**config.mk**
```make
export PLATFORM = ihp-sg13g2
export DESIGN_NAME = fpu_addsub_issue_collector
export DESIGN_NICKNAME = d
export VERILOG_FILES = /design/src/rtl/fpu_pkg.sv /design/src/rtl/fpu_result_fifo.sv /design/src/rtl/fpu_addsub_issue_collector.sv
export SDC_FILE = /design/constraint.sdc
export NUM_CORES = 1
export LEC_CHECK = 0
export BUFFER_PORTS_ARGS = -buffer_cell sg13g2_buf_4
export CORE_MARGIN = 20
export CORE_UTILIZATION = 50
export CTS_BUF_LIST = sg13g2_buf_4
export DETAILED_ROUTE_END_ITERATION = 10
export MAX_ROUTING_LAYER = Metal4
export PLACE_DENSITY_LB_ADDON = 0.25
export SLEW_MARGIN = 25
export SYNTH_ARGS = -nofsm -noshare
export SYNTH_HDL_FRONTEND = slang
export SYNTH_SLANG_ARGS = --single-unit
```
**constraint.sdc**
```tcl
create_clock -name clk -period 1.4 [get_ports clk]
set_input_delay 0.14 -clock clk [delete_from_list [all_inputs] [get_ports clk]]
set_output_delay 0.14 -clock clk [all_outputs]
set_load 0.01 [all_outputs]
```
**src/rtl/fpu_pkg.sv**
```systemverilog
// Shared FP32 add/sub types: operand word, result flags and the result record
// carried from the pipe into the collector's FIFO.
package fpu_pkg;

    typedef logic [31:0] fp32_t;

    typedef struct packed {
        logic ovf;
        logic unf;
        logic zero;
    } fpu_flags_t;

    typedef struct packed {
        fp32_t      z;
        fpu_flags_t f;
    } fpu_result_t;

    localparam fp32_t FP32_ZERO = 32'h0000_0000;
    localparam fp32_t FP32_ONE  = 32'h3F80_0000;

endpackage

```
**src/rtl/fpu_result_fifo.sv**
```systemverilog
// Synchronous result FIFO; full/empty come from the occupancy count, so the
// pointers may wrap freely.
module fpu_result_fifo
    import fpu_pkg::*;
#(
    parameter int unsigned DEPTH = 4
) (
    input  logic                     clk,
    input  logic                     rst_n,
    input  logic                     push,
    input  fpu_result_t              push_data,
    input  logic                     pop,
    output logic [$clog2(DEPTH):0]   count,
    output fpu_result_t              head
);

    localparam int unsigned AW = (DEPTH > 1) ? $clog2(DEPTH) : 1;
    localparam int unsigned CW = $clog2(DEPTH) + 1;
    localparam logic [CW-1:0] FULL = CW'(DEPTH);

    logic [AW-1:0] wr_ptr;
    logic [AW-1:0] rd_ptr;
    fpu_result_t   mem [DEPTH];
    logic          do_push;
    logic          do_pop;

    function automatic logic [AW-1:0] next_ptr(input logic [AW-1:0] p);
        if (p == AW'(DEPTH - 1)) return '0;
        return p + 1'b1;
    endfunction

    assign do_pop  = pop && (count != '0);
    assign do_push = push && (count != FULL);

    always_ff @(posedge clk or negedge rst_n) begin
        if (!rst_n) begin
            wr_ptr <= '0;
            rd_ptr <= '0;
            count  <= '0;
        end else begin
            if (do_push) wr_ptr <= next_ptr(wr_ptr);
            if (do_pop)  rd_ptr <= next_ptr(rd_ptr);
            case ({do_push, do_pop})
                2'b10:   count <= count + 1'b1;
                2'b01:   count <= count - 1'b1;
                default: count <= count;
            endcase
        end
    end

    // Storage is deliberately unreset; the consumer masks the head while empty.
    always_ff @(posedge clk) begin
        if (do_push) mem[wr_ptr] <= push_data;
    end

    assign head = mem[rd_ptr];

endmodule

```
**src/rtl/fpu_addsub_issue_collector.sv**
```systemverilog
// Issue/collect controller for the FP32 add/sub pipe: credit-based issue so the
// non-stalling pipe can never overrun the in-order result FIFO.
module fpu_addsub_issue_collector
    import fpu_pkg::*;
#(
    parameter int unsigned L_ADD = 2,
    parameter int unsigned DEPTH = 4
) (
    input  logic                     clk,
    input  logic                     rst_n,
    input  logic                     s_valid,
    output logic                     s_ready,
    input  logic [31:0]              s_a,
    input  logic [31:0]              s_b,
    input  logic                     s_add_sub,
    output logic                     p_valid_in,
    output logic [31:0]              p_a,
    output logic [31:0]              p_b,
    output logic                     p_add_sub,
    input  logic                     p_valid_out,
    input  logic [31:0]              p_z,
    input  logic                     p_overflow,
    input  logic                     p_underflow,
    input  logic                     p_zero,
    output logic                     m_valid,
    input  logic                     m_ready,
    output logic [31:0]              m_z,
    output logic [2:0]               m_flags,
    output logic [$clog2(DEPTH):0]   o_inflight,
    output logic [$clog2(DEPTH):0]   o_count,
    output logic                     o_err
);

    localparam int unsigned CW = $clog2(DEPTH) + 1;
    localparam logic [CW:0] CREDITS = (CW + 1)'(DEPTH);

    logic [CW-1:0] inflight;
    logic [CW-1:0] count;
    logic [CW:0]   used;
    logic          ready_en;
    logic          err_q;
    logic          issue;
    logic          push;
    logic          stray;
    logic          pop;
    fpu_result_t   push_data;
    fpu_result_t   head;

    // Ready depends only on registered state; ready_en holds it low until the
    // first clock after reset release.
    assign used       = {1'b0, inflight} + {1'b0, count};
    assign s_ready    = ready_en && (used < CREDITS);
    assign issue      = s_valid && s_ready;
    assign p_valid_in = issue;
    assign p_a        = s_a;
    assign p_b        = s_b;
    assign p_add_sub  = s_add_sub;

    assign push  = p_valid_out && (inflight != '0);
    assign stray = p_valid_out && (inflight == '0);
    assign pop   = m_valid && m_ready;

    always_comb begin
        push_data = {p_z, p_overflow, p_underflow, p_zero};
    end

    always_ff @(posedge clk or negedge rst_n) begin
        if (!rst_n) begin
            inflight <= '0;
            err_q    <= 1'b0;
            ready_en <= 1'b0;
        end else begin
            ready_en <= 1'b1;
            err_q    <= err_q | stray;
            case ({issue, push})
                2'b10:   inflight <= inflight + 1'b1;
                2'b01:   inflight <= inflight - 1'b1;
                default: inflight <= inflight;
            endcase
        end
    end

    fpu_result_fifo #(
        .DEPTH (DEPTH)
    ) u_fifo (
        .clk       (clk),
        .rst_n     (rst_n),
        .push      (push),
        .push_data (push_data),
        .pop       (pop),
        .count     (count),
        .head      (head)
    );

    assign m_valid    = (count != '0);
    assign m_z        = m_valid ? head.z : FP32_ZERO;
    assign m_flags    = m_valid ? head.f : '0;
    assign o_inflight = inflight;
    assign o_count    = count;
    assign o_err      = err_q;

    // A pipe without backpressure returns every op after L_ADD cycles.
    assert property (@(posedge clk) disable iff (!rst_n) 32'(inflight) <= L_ADD);

endmodule

```
* Yosys cells after proc, flatten, opt, wreduce, memory -nomap -nowiden *
Memories as Yosys holds them, arrays and structs flattened.
Index checks and enable logic that the tools add are counted.
Widths: inputs -> output; s select.

cells by class
  div/mod/pow operators = 0
  add/subtract/negate cells = 7
  magnitude comparators = 1
  equality and inequality tests = 7
  bitwise operators = 1
  muxes and demuxes = 14
  reduce and logical (&&, ||, !) cells = 12
  shift-type cells = 0
  multipliers = 0

operators with widths
  cell                 number
  $mux 32              1
  $pmux 3 s2           2
  $eq 2x2->1 const B   4
  $mux 2               4
  $logic_and 1x1->1    7
  $add 3x1->3 const B  2
  $mux 1               6
  $reduce_bool 3->1    2
  $sub 3x1->3 const B  2
  $add 2x1->2 const B  2
  $add 3x3->4          1
  $eq 2x1->1 const B   2
  $lt 4x3->1 const B   1
  $reduce_bool 2->1    2
  $logic_not 3->1      1
  $mux 3               1
  $ne 3x3->1 const B   1
  $or 1x1->1           1

word-level totals
  bits in writable memories = 140
  bits in read-only memories = 0
  logic and storage cells = 49
  bits in latches = 0
  output and inout port bits = 110
  memories = 1
  register bits after elaboration = 12
  input port bits = 105

memory list
  memory      words  width  rd ports  clocked after Yosys merged registers in  wr ports  line                   RTL
  u_fifo.mem  4      35     1         0                                        1         fpu_result_fifo.sv:23  fpu_result_t mem [DEPTH];

* Longest topological paths before layout *
Gate-level depths: netlist of run 1.

  depth after elaboration = 6
  mapped depth = 9
  mapped depth without buffers = 5

* Hierarchy *
A second synthesis of run 1 with hierarchy kept.

unflattened totals
  cell total of the unflattened synthesis = 525
  area total of the unflattened synthesis = 13649.7 um^2

by module, submodules not included
  module                      cells each  area an instance (um^2)  times used
  fpu_result_fifo             390         12336.1                  1
  fpu_addsub_issue_collector  135         1313.6                   1

* Least setup slack after synthesis of run 1 *
Ideal clock, no wire load.

  path type = register to register
  from = register u_fifo.count[0]
  to = memory u_fifo.mem[1][0] (netlist bit)
  setup slack = 0.209 ns
  arrival time = 1.073 ns
  required time = 1.282 ns
  buffers on the path = 4
  stages on the path, launching flop included = 10
  period minus slack after synthesis = 1.191 ns
  cells stage by stage = dfrbpq_1 -> buf_8 -> nor2_2 -> a221oi_1 -> buf_2 -> nand2_2 -> or2_1 -> buf_8 -> buf_16 -> mux2_1

between the ends
  cells in the longest elaborated chain, start to end = 4

ends and longest elaborated chain
  item                          line                   RTL
  start, declared               fpu_result_fifo.sv:13  output logic [$clog2(DEPTH):0] count,
  start signal, assigned        fpu_result_fifo.sv:44  2'b10: count <= count + 1'b1;
  start signal, assigned        fpu_result_fifo.sv:45  2'b01: count <= count - 1'b1;
  start signal, assigned        fpu_result_fifo.sv:46  default: count <= count;
  $ne 3x3->1                    fpu_result_fifo.sv:33  assign do_push = push && (count != FULL);
  $logic_and 1x1->1             fpu_result_fifo.sv:33
  $mux 1                        fpu_result_fifo.sv:53  if (do_push) mem[wr_ptr] <= push_data;
  $mux 1 (implied by the code)  fpu_result_fifo.sv:53
  end, declared                 fpu_result_fifo.sv:23

Every way passes these cells.

* Worst setup path after layout of run 1 *
  from = register u_fifo.rd_ptr[0]
  to = output port m_z[15]

between the ends
  cells in the longest elaborated chain, start to end = 2

ends and longest elaborated chain
  item                    line                              RTL
  start, declared         fpu_result_fifo.sv:22             logic [AW-1:0] rd_ptr;
  start signal, assigned  fpu_result_fifo.sv:42             if (do_pop) rd_ptr <= next_ptr(rd_ptr);
  $mem_v2 4x35            -
  $mux 32                 fpu_addsub_issue_collector.sv:96  assign m_z = m_valid ? head.z : FP32_ZERO;
  end, declared           fpu_addsub_issue_collector.sv:27  output logic [31:0] m_z,

Every way passes these cells.

==> results_dict.tcl, run 1 <==
set metrics [dict create \
    power_leakage_nw 682 \
    cp_slowest_stage_delay_ps 210 \
    dieWidth_um 203 \
    critPathMaxFanout 6 \
    place.gp.congestion 0.656 \
    dieArea_sq_um 41100 \
    grt.overflow.total 0 \
    ff2ff_path_depth 8 \
    cp-start-kind "register" \
    hold_class "primary input to output pin" \
    cp.arrival_ps 1230 \
    cp_common_cell "buf_8" \
    min_to "p_a[6]" \
    clockBufferDepth 3 \
    ant_nets 0 \
    cap_violations 0 \
    hold-path-cell-count 0 \
    area_delta_synth_final_pct 31.1 \
    nNetsFinal 921 \
    fin_crit_sh_pct 97.9 \
    multiInputGateArea_sq_um 4880 \
    ctsHtreeMaxLevel 5 \
    wl_metal2_um 12600 \
    antenna_found_initial 0 \
    grt_pass1_wl_um 35900 \
    ys_ff_latch 152 \
    synth-xor-area-share_pct 0.658 \
    wl_metal3_um 10500 \
    die_height_um 203 \
    clock_skew_ps 8.56 \
    min_period_ps 1370 \
    min-delay-start "s_a[6]" \
    failed_checks "fanout limit" \
    crit_chain "buf_8, buf_16, mux4_1, nor2b_2, buf_8" \
    synth-compound-area-share_pct 0.809 \
    rows 42 \
    rrSetupSlack_ps 40 \
    initial_utilization_pct 51.4 \
    startpoint "u_fifo.rd_ptr[0]$_DFFE_PN0P_" \
    finalPower_mw 20.5 \
    wl_metal4_um 355 \
    placed_cell_area_sq_um 15000 \
    hold_ws_ps 280 \
    yosys-top-cells-area "dfrbpq_1 (56%), mux2_1 (19%), mux4_1 (10%)" \
    cts_tree "built" \
    dp_hpwl_um 17200 \
    final-hold-violation-count 0 \
    rsz0062_at_grt "yes" \
    status "complete, but fails checks" \
    drv_fanout 1 \
    drc 0 \
    first_iter_violations 151 \
    grt_max_degree 17 \
    cts-root-buf "buf_4" \
    worst_skew_pair.late_latency_ps 400 \
    vias_per_cell 5.58 \
    synth_top_area_share_pct 56.3 \
    cts_buffers 49 \
    peakVddDrop_mv 11.2 \
    yosysWarnings 1 \
    max_slew_margin_pct 90.2 \
    synthCells 523 \
    cp.required_ps 1260 \
    clk_pin_slew_ps 40 \
    pin_count 215 \
    design_area_sq_um 17300 \
    yosysTopAreaCell "dfrbpq_1" \
    synthSimpleGateAreaFrac_pct 4.83 \
    tightest_slew_ps 246 \
    synthMuxAreaShare_pct 29.5 \
    drv_slew 0 \
    grt_usage_pct 10.5 \
    totalWireLength_um 23500 \
    wl_per_cell_um 28.6 \
    cp-end-kind "output pin" \
    coreArea_sq_um 25800 \
    synth.distinct_cells 29 \
    final_layout_size_suffix_gt1_share_pct 27.7 \
    setup_viol 0 \
    synthesis.area_sq_um 13200 \
    power.density_nw_per_um2 1180 \
    rr_startpoint "u_fifo.count[2]$_DFFE_PN0P_" \
    crit_slowest_cell "dfrbpq_2" \
    postSynthAreaPerCell_sq_um 25.3 \
    well_tap_count 0 \
    r2r_end "u_fifo.mem[1][7]$_DFFE_PP_" \
    grt_pass1_vias 5157 \
    diodes 0 \
    fillers 1123 \
    synth_comb_area_leader "multiplexers" \
    finish.utilization_pct 67.3 \
    path_class "register to output pin" \
    ff_latch_area_sq_um 7460 \
    io_buffers 84 \
    dr.pass1.iters 4 \
    setup_tns_ps 0 \
    ys_seq_area_share_pct 56.3 \
    fmax_ghz 0.730 \
    vias 4584 \
    cts.sink_count 152 \
]
-- logic make-up (layout without fill, tap and decap cells) --
logic type	count (synthesis)	in the layout
AOI/OAI and AO/OA	11	11
DFF	152	152
xor gates and xnor gates	6	6
buffers and inverters	106	265
other	1	141
and+or+nand+nor	70	70
muxes	177	177
-- where the power goes --
part	internal (mW)	total (mW)	switching, mW
Combinational	5.77	8.52	2.75
Clock	1.29	2.39	1.09
Sequential	8.85	9.64	0.788
Total	15.9	20.5	4.63
-- routing by layer --
layer,share of wire (%),vias up,global-route usage [%]
Metal1,-,2404,-
Metal2,54,2097,18.3
Metal3,45,83,12.4
Metal4,1.5,0,0.235
Metal5,0,-,-
-- flip-flops by register name (all words and copies together), names as in the netlist --
signal and count:
u_fifo.mem 140, u_fifo.count 3, o_inflight 3, ready_en 1, o_err 1, u_fifo.wr_ptr 2
u_fifo.rd_ptr 2
-- metrics by stage --
step | cells | setup slack (ps)
2_1_floorplan | 663 | 209
3_3_place_gp | 707 | 42.8
3_5_place_dp | 707 | 16.0
4_1_cts | 804 | 0.728
5_1_grt | 822 | -53.6
6_report | 822 | 29.9
-- placed cells by master, fill, tap and decap left out, drive strengths merged, types with 3 or more instances in the layout --
cell and count:
a21oi 4, o21ai 5, inv 14, dfrbpq 152, xnor2 4, nand2 10
nand3b 3, nor2b 36, nand3 3, nor3 4, nor2 7, dlygate4sd3 39
tiehi 141, buf 212, mux2 142, mux4 35
-- worst max path at each step --
stage | end | cells past startpoint
final | m_z[15] | 5
after CTS | m_z[18] | 5
after floorplan | u_fifo.mem[1][0]$_DFFE_PP_ | 9
after global placement | u_fifo.mem[2][9]$_DFFE_PP_ | 7
after global routing | m_z[15] | 5
after detailed placement | u_fifo.mem[1][32]$_DFFE_PP_ | 7
-- critical path: cells and delay by family (launching register included) --
kind          cells  cell delay [ps]
buf+inv           3              270
flops             1              210
mux               1              200
simple gates      1              140
-- area by class of cell --
cell class              instances  share of cell area, %
clock buffers                  49                   4.10
clock inverters                 8                  0.251
repair buffers                202                   18.4
inverters                       6                  0.199
flip-flops and latches        152                   43.0
multi-input cells             264                   28.1
tie cells                     141                   5.90
-- cell usage after synthesis --
| master | n |
|---|---|
| nand2_1 | 9 |
| nor2b_1 | 36 |
| nand2_2 | 1 |
| buf_4 | 12 |
| nand3b_1 | 3 |
| buf_8 | 4 |
| mux4_1 | 35 |
| mux2_1 | 142 |
| inv_1 | 6 |
| xnor2_1 | 4 |
| or2_1 | 2 |
| dfrbpq_1 | 152 |
| buf_1 | 75 |
| tiehi | 1 |
| nand3_1 | 3 |
| nor2_1 | 6 |
| and4_1 | 2 |
| xor2_1 | 2 |
| buf_16 | 3 |
| a221oi_1 | 1 |
| a21oi_1 | 4 |
| nor3_1 | 4 |
| o21ai_1 | 5 |
| a22oi_1 | 1 |
| nand4_1 | 1 |
| nor2_2 | 1 |
| and3_1 | 1 |
| buf_2 | 6 |
| nand2b_1 | 1 |
-- what timing repair did --
action | CTS | global route
setup buffers | 2 | 17
endpoints found under the hold margin | 146 | 1
gates resized for setup | 38 | 87
pin swaps | 0 | 4
endpoints found under the setup margin | 37 | 113
hold buffers | 38 | 1
No activity file was read; power rests on OpenSTA's default activity.
==> run 2, diff against run 1 <==
ABC_AREA = 1   (was not set)
SLEW_MARGIN = not set   (was 25)
==> run 2 against run 1 <==
Effect of this change:
- the flow still finishes with violations (fanout limit)
- highest routed layer unchanged
- clock power hardly changed
- sequential share of layout area is 2.1 points lower
- first-iteration DRC count is 61% higher
- critical path type unchanged
- sequential power is 4.1% lower
- final cell count is 48% higher
- clock skew hardly changed
- via count is 40% higher
- total power is 4.3% lower
- global-route usage is 0.62 points higher
- routed wire length is 12% higher
==> results_dict.tcl, run 2 <==
set metrics [dict create \
    cp.required_ps 1260 \
    cap_violations 0 \
    cp.arrival_ps 1220 \
    rsz0062_at_grt "yes" \
    synth.distinct_cells 22 \
    synth_ff_type "dfrbpq_1" \
    dieArea_sq_um 43400 \
    synthMuxAreaShare_pct 0 \
    pin_count 215 \
    area_delta_synth_final_pct 28.6 \
    first_iter_violations 243 \
    min_to "u_fifo.mem[0][3]$_DFFE_PP_" \
    grt_pass1_vias 6541 \
    well_tap_count 0 \
    cp_common_cell "buf_8" \
    grtUsagemetal3_pct 13.0 \
    grt_use_metal4_pct 0.258 \
    place.gp.congestion 0.624 \
    cts_buffers 49 \
    power.density_nw_per_um2 1080 \
    clk_pin_slew_ps 40 \
    grt_pass1_wl_um 40700 \
    grt_use_metal2_pct 19.6 \
    min-delay-start "p_z[0]" \
    synthesis.area_sq_um 14200 \
    synth_top_area_share_pct 52.5 \
    max_slew_margin_pct 89.4 \
    yosys-top-cells-area "dfrbpq_1 (53%), o21ai_1 (11%), nand2_1 (7.8%)" \
    synthSimpleGateAreaFrac_pct 17.0 \
    dp_hpwl_um 19500 \
    cp-start-kind "register" \
    r2r_end "u_fifo.mem[2][11]$_DFFE_PP_" \
    fin_crit_sh_pct 97.3 \
    cts-root-buf "buf_4" \
    coreArea_sq_um 27300 \
    synthTopCellsByCount "o21ai_1 (175), nand2_1 (153), dfrbpq_1 (152)" \
    fmax_ghz 0.734 \
    clock_skew_ps 8.47 \
    cp-end-kind "output pin" \
    yosysTopAreaCell "dfrbpq_1" \
    vias 6435 \
    status "complete, but fails checks" \
    hold-path-cell-count 3 \
    setup_viol 0 \
    yosysWarnings 1 \
    antenna_found_initial 0 \
    final-hold-violation-count 0 \
    path_class "register to output pin" \
    rows 43 \
    cp_slowest_stage_delay_ps 240 \
    grt_busiest_layer "Metal2" \
    critPathMaxFanout 8 \
    finish.utilization_pct 66.7 \
    top_register "u_fifo.mem" \
    postSynthAreaPerCell_sq_um 15.6 \
    finalPower_mw 19.7 \
    ff2ff_path_depth 8 \
    wl_per_cell_um 21.7 \
    io_buffers 84 \
    totalWireLength_um 26500 \
    synth-xor-area-share_pct 0.717 \
    ff_latch_area_sq_um 7450 \
    synthCells 909 \
    vias_per_cell 5.28 \
    cts_tree "built" \
    critPathBufInv 5 \
    ys_ff_latch 152 \
    die_height_um 208 \
    ant_nets 0 \
    grt_max_degree 17 \
    dr.pass1.iters 4 \
    grt.overflow.total 0 \
    rrSetupSlack_ps 150 \
    place_ws_ps 147 \
    min_period_ps 1360 \
    peakVddDrop_mv 26.4 \
    initial_utilization_pct 51.9 \
    final_common_cell "o21ai_1" \
    synth-compound-area-share_pct 16.0 \
    ctsHtreeMaxLevel 5 \
    largest_register_ffs 140 \
    worst_skew_pair.late_latency_ps 390 \
    rr_startpoint "o_inflight[1]$_DFFE_PN0P_" \
    cpLargestDelayFamily "buffers and inverters" \
    synth_most_common_cell "o21ai_1" \
    mostFrequentLayoutCells "o21ai_1 (175), nand2_1 (153), dfrbpq_1 (149), tiehi (141), buf_4 (139)" \
    crit_chain "inv_8, buf_16, buf_8, buf_8, nand2b_1, nand3_1, a21oi_2, buf_8" \
    setup_slack_ps 38.0 \
    clockBufferDepth 3 \
    ys_seq_area_share_pct 52.5 \
    drv_slew 0 \
    nNetsFinal 1318 \
    failed_checks "fanout limit" \
    cts.sink_count 152 \
    diodes 0 \
    dieWidth_um 208 \
    synth_comb_area_leader "simple AND/OR/NAND/NOR gates" \
    drc 0 \
    crit_slowest_cell "dfrbpq_2" \
    setup_tns_ps 0 \
    hold_class "primary input to register" \
    tightest_slew_ps 265 \
    fillers 1354 \
    final_layout_size_suffix_gt1_share_pct 22.4 \
    power_leakage_nw 702 \
    grt_usage_pct 11.1 \
    drv_fanout 1 \
    multiInputGateArea_sq_um 5030 \
]
run 2: worst max path at each step:
stage                                        to  depth (start not counted)                    startpoint
floorplan            u_fifo.mem[3][1]$_DFFE_PP_                          9     o_inflight[0]$_DFFE_PN0P_
global placement    u_fifo.mem[2][10]$_DFFE_PP_                          8     o_inflight[1]$_DFFE_PN0P_
detailed placement  u_fifo.mem[2][21]$_DFFE_PP_                          8     o_inflight[1]$_DFFE_PN0P_
CTS                                     m_z[26]                          8  u_fifo.rd_ptr[0]$_DFFE_PN0P_
global route                             m_z[6]                          7  u_fifo.rd_ptr[0]$_DFFE_PN0P_
finish                                  m_z[26]                          8  u_fifo.rd_ptr[0]$_DFFE_PN0P_
run 2: metrics by stage:
stage | hold WS (ps) | cells | area, sq um
floorplan | 237 | 1049 | 15200
detailed placement | 279 | 1113 | 15900
global placement | 274 | 1113 | 15900
finish | 42.8 | 1219 | 18200
global route | 26.2 | 1219 | 18200
CTS | 2.59 | 1204 | 17300
run 2: worst reg2reg max path: stages (launching register included):
cell and delay [ps]:
dfrbpq_1 250, nor2_2 90, a21oi_2 90, nand2_2 90, nor2_2 70, nand2_1 120, buf_2 160, buf_1 160
o21ai_1 100
run 2: area by class of cell:
cell class | instances | area share (%)
clock inverters | 8 | 0.239
flip-flops and latches | 152 | 40.9
inverters | 84 | 2.62
repair buffers | 235 | 19.2
multi-input cells | 550 | 27.6
clock buffers | 49 | 3.90
tie cells | 141 | 5.61
run 2: cell families after synthesis:
kind of cell,count (synthesis)
XOR/XNOR,7
other,1
buffers and inverters,206
AND/OR/NAND/NOR,294
flip-flops,152
AO/OA/AOI/OAI,249
run 2: where the power goes:
group / internal, mW / switching (mW)
clock network: 1.29 / 1.11
logic: 4.24 / 3.78
registers: 8.57 / 0.668
run 2: repair_timing:
action | in CTS | in global routing
setup buffers | 2 | 10
resized for setup | 35 | 103
endpoints found under the hold margin | 89 | 9
hold buffers | 32 | 5
pin swaps | 5 | 30
setup endpoints to repair | 35 | 38
run 2: routing by layer:
metal,up-vias,routed length (um)
Metal5,-,0
Metal2,2866,14600
Metal3,107,11400
Metal1,3462,-
Metal4,0,482
==> run 3, diff against run 2 <==
BUFFER_PORTS_ARGS = not set   (was -buffer_cell sg13g2_buf_4)
DONT_BUFFER_PORTS = 1   (was not set)
GPL_TIMING_DRIVEN = 0   (was not set)
PLACE_DENSITY_LB_ADDON = 0.2   (was 0.25)
==> run 3 against run 2 <==
Effect of this change:
- the run ends with fanout limit, setup timing unresolved
- clock skew rose by 3.1 ps
- count of clock-buffer cells in the layout unchanged
- via count up 2.7%
- critical path depth up 1
- total power fell by 1.8%
- cell area about the same
- core utilization hardly changed
- highest routed layer unchanged
- non-clock buffer count unchanged
- first-iteration DRC count increased by 20%
==> results_dict.tcl, run 3 (synthesized netlist as in run 2, its figures left out) <==
set metrics [dict create \
    wl_per_cell_um 28.2 \
    final_common_cell "o21ai_1" \
    area_delta_synth_final_pct 28.5 \
    power_leakage_nw 700 \
    place_inst 1102 \
    largest_register_ffs 140 \
    vias_per_cell 5.42 \
    status "complete, but fails checks" \
    rows 43 \
    cp.arrival_ps 1310 \
    fmax_ghz 0.688 \
    place.gp.congestion 0.766 \
    hold_ws_ps 286 \
    cts-root-buf "buf_4" \
    rsz0062_at_grt "yes" \
    cp-end-kind "output pin" \
    pin_count 215 \
    cp_common_cell "buf_16" \
    die_height_um 208 \
    setup_tns_ps -260 \
    peakVddDrop_mv 29.4 \
    totalWireLength_um 34400 \
    finalNonFillerCells 1219 \
    path_class "register to output pin" \
    cp_slowest_stage_delay_ps 210 \
    well_tap_count 0 \
    final_layout_size_suffix_gt1_share_pct 17.9 \
    setup_slack_ps -52.5 \
    grt_pass1_vias 6851 \
    final-hold-violation-count 0 \
    vias 6609 \
    ff_latch_area_sq_um 7460 \
    wl_metal2_um 17400 \
    cp.required_ps 1260 \
    failed_checks "fanout limit, setup timing" \
    drc 0 \
    grt_pass1_wl_um 50000 \
    drv_fanout 1 \
    fin_crit_sh_pct 104 \
    ctsHtreeMaxLevel 5 \
    grt_usage_pct 14.3 \
    initial_utilization_pct 51.9 \
    dr.pass1.iters 4 \
    grt.overflow.total 0 \
    coreArea_sq_um 27300 \
    cap_violations 0 \
    fillers 1348 \
    tightest_slew_ps 228 \
    max_slew_margin_pct 90.9 \
    first_iter_violations 291 \
    rrSetupSlack_ps 100 \
    crit_chain "buf_16, inv_16, buf_16, buf_16, buf_16, buf_16, buf_1, o21ai_1, a21oi_2" \
    wl_metal3_um 16000 \
    mostFrequentLayoutCells "o21ai_1 (175), nand2_1 (153), dfrbpq_1 (147), tiehi (141), buf_1 (92)" \
    placed_cell_area_sq_um 15600 \
    ant_nets 0 \
    cp-start-kind "register" \
    setup_viol 14 \
    worst_skew_pair.late_latency_ps 400 \
    hold_class "register to register" \
    io_buffers 0 \
    multiInputGateArea_sq_um 4980 \
    dp_hpwl_um 26100 \
    clock_skew_ps 11.6 \
    diodes 0 \
    nNetsFinal 1318 \
    design_area_sq_um 18200 \
    cts_buffers 49 \
    cts.sink_count 152 \
    clockBufferDepth 3 \
    finish.utilization_pct 66.7 \
    drv_slew 0 \
    power.density_nw_per_um2 1060 \
    crit_slowest_cell "dfrbpq_2" \
    finalPower_mw 19.3 \
    min_period_ps 1450 \
    top_register "u_fifo.mem" \
    dieWidth_um 208 \
    place_ws_ps -390 \
    critPathMaxFanout 8 \
    antenna_found_initial 0 \
    grt_max_degree 17 \
    cts_tree "built" \
    dieArea_sq_um 43400 \
    clk_pin_slew_ps 40 \
    wl_metal4_um 942 \
]
==> run 3: cell count changes in the layout (fill, tap and decap cells not counted), sizes merged <==
cell,delta
dlygate4sd3,+2
buf,-2
==> run 3: final timing paths <==
path | end | depth (start not counted) | start
worst max-delay path | m_z[21] | 9 | u_fifo.rd_ptr[0]$_DFFE_PN0P_
max in group asynchronous | u_fifo.count[0]$_DFFE_PN0P_ | 2 | rst_n
worst min-delay path | u_fifo.mem[1][8]$_DFFE_PP_ | 2 | u_fifo.mem[1][8]$_DFFE_PP_
worst min register to register | u_fifo.mem[1][8]$_DFFE_PP_ | 2 | u_fifo.mem[1][8]$_DFFE_PP_
worst max register to register | u_fifo.mem[0][0]$_DFFE_PP_ | 11 | u_fifo.count[1]$_DFFE_PN0P_
min in group asynchronous | u_fifo.wr_ptr[0]$_DFFE_PN0P_ | 2 | rst_n
==> run 3: layer usage <==
layer,vias to the layer above,GRT usage (%),share of wire (%)
Metal1,3458,-,-
Metal3,146,17.4,47
Metal5,-,-,0
Metal4,0,0.103,2.7
Metal2,3005,24.5,51
==> run 3: report_power, final <==
group	total [mW]	internal, mW	switching [mW]
Sequential	9.25	8.57	0.677
Clock	2.44	1.29	1.14
Combinational	7.61	3.59	4.01
Total	19.3	13.5	5.83
==> run 3: timing repair <==
item | 4_1_cts | 5_1_grt
setup buffers | 8 | 12
hold buffers | 39 | 0
endpoints found under the hold margin | 158 | 0
gates resized for setup | 133 | 67
endpoints found under the setup margin | 167 | 169
pin swaps | 56 | 36
==> run 3: final cells by class <==
type | count | area share, %
multi-input combinational | 550 | 27.3
tie | 141 | 5.62
clock inverter | 8 | 0.239
timing repair buffer | 114 | 9.78
inverter | 84 | 2.74
clock buffer | 49 | 3.90
sequential | 152 | 40.9
buffer | 121 | 9.45
==> run 3: worst max-delay path: cells and delay by family (launching register included) <==
family	cells	cell delay, ps
buf+inv	7	470
compound gates	2	230
flops	1	210
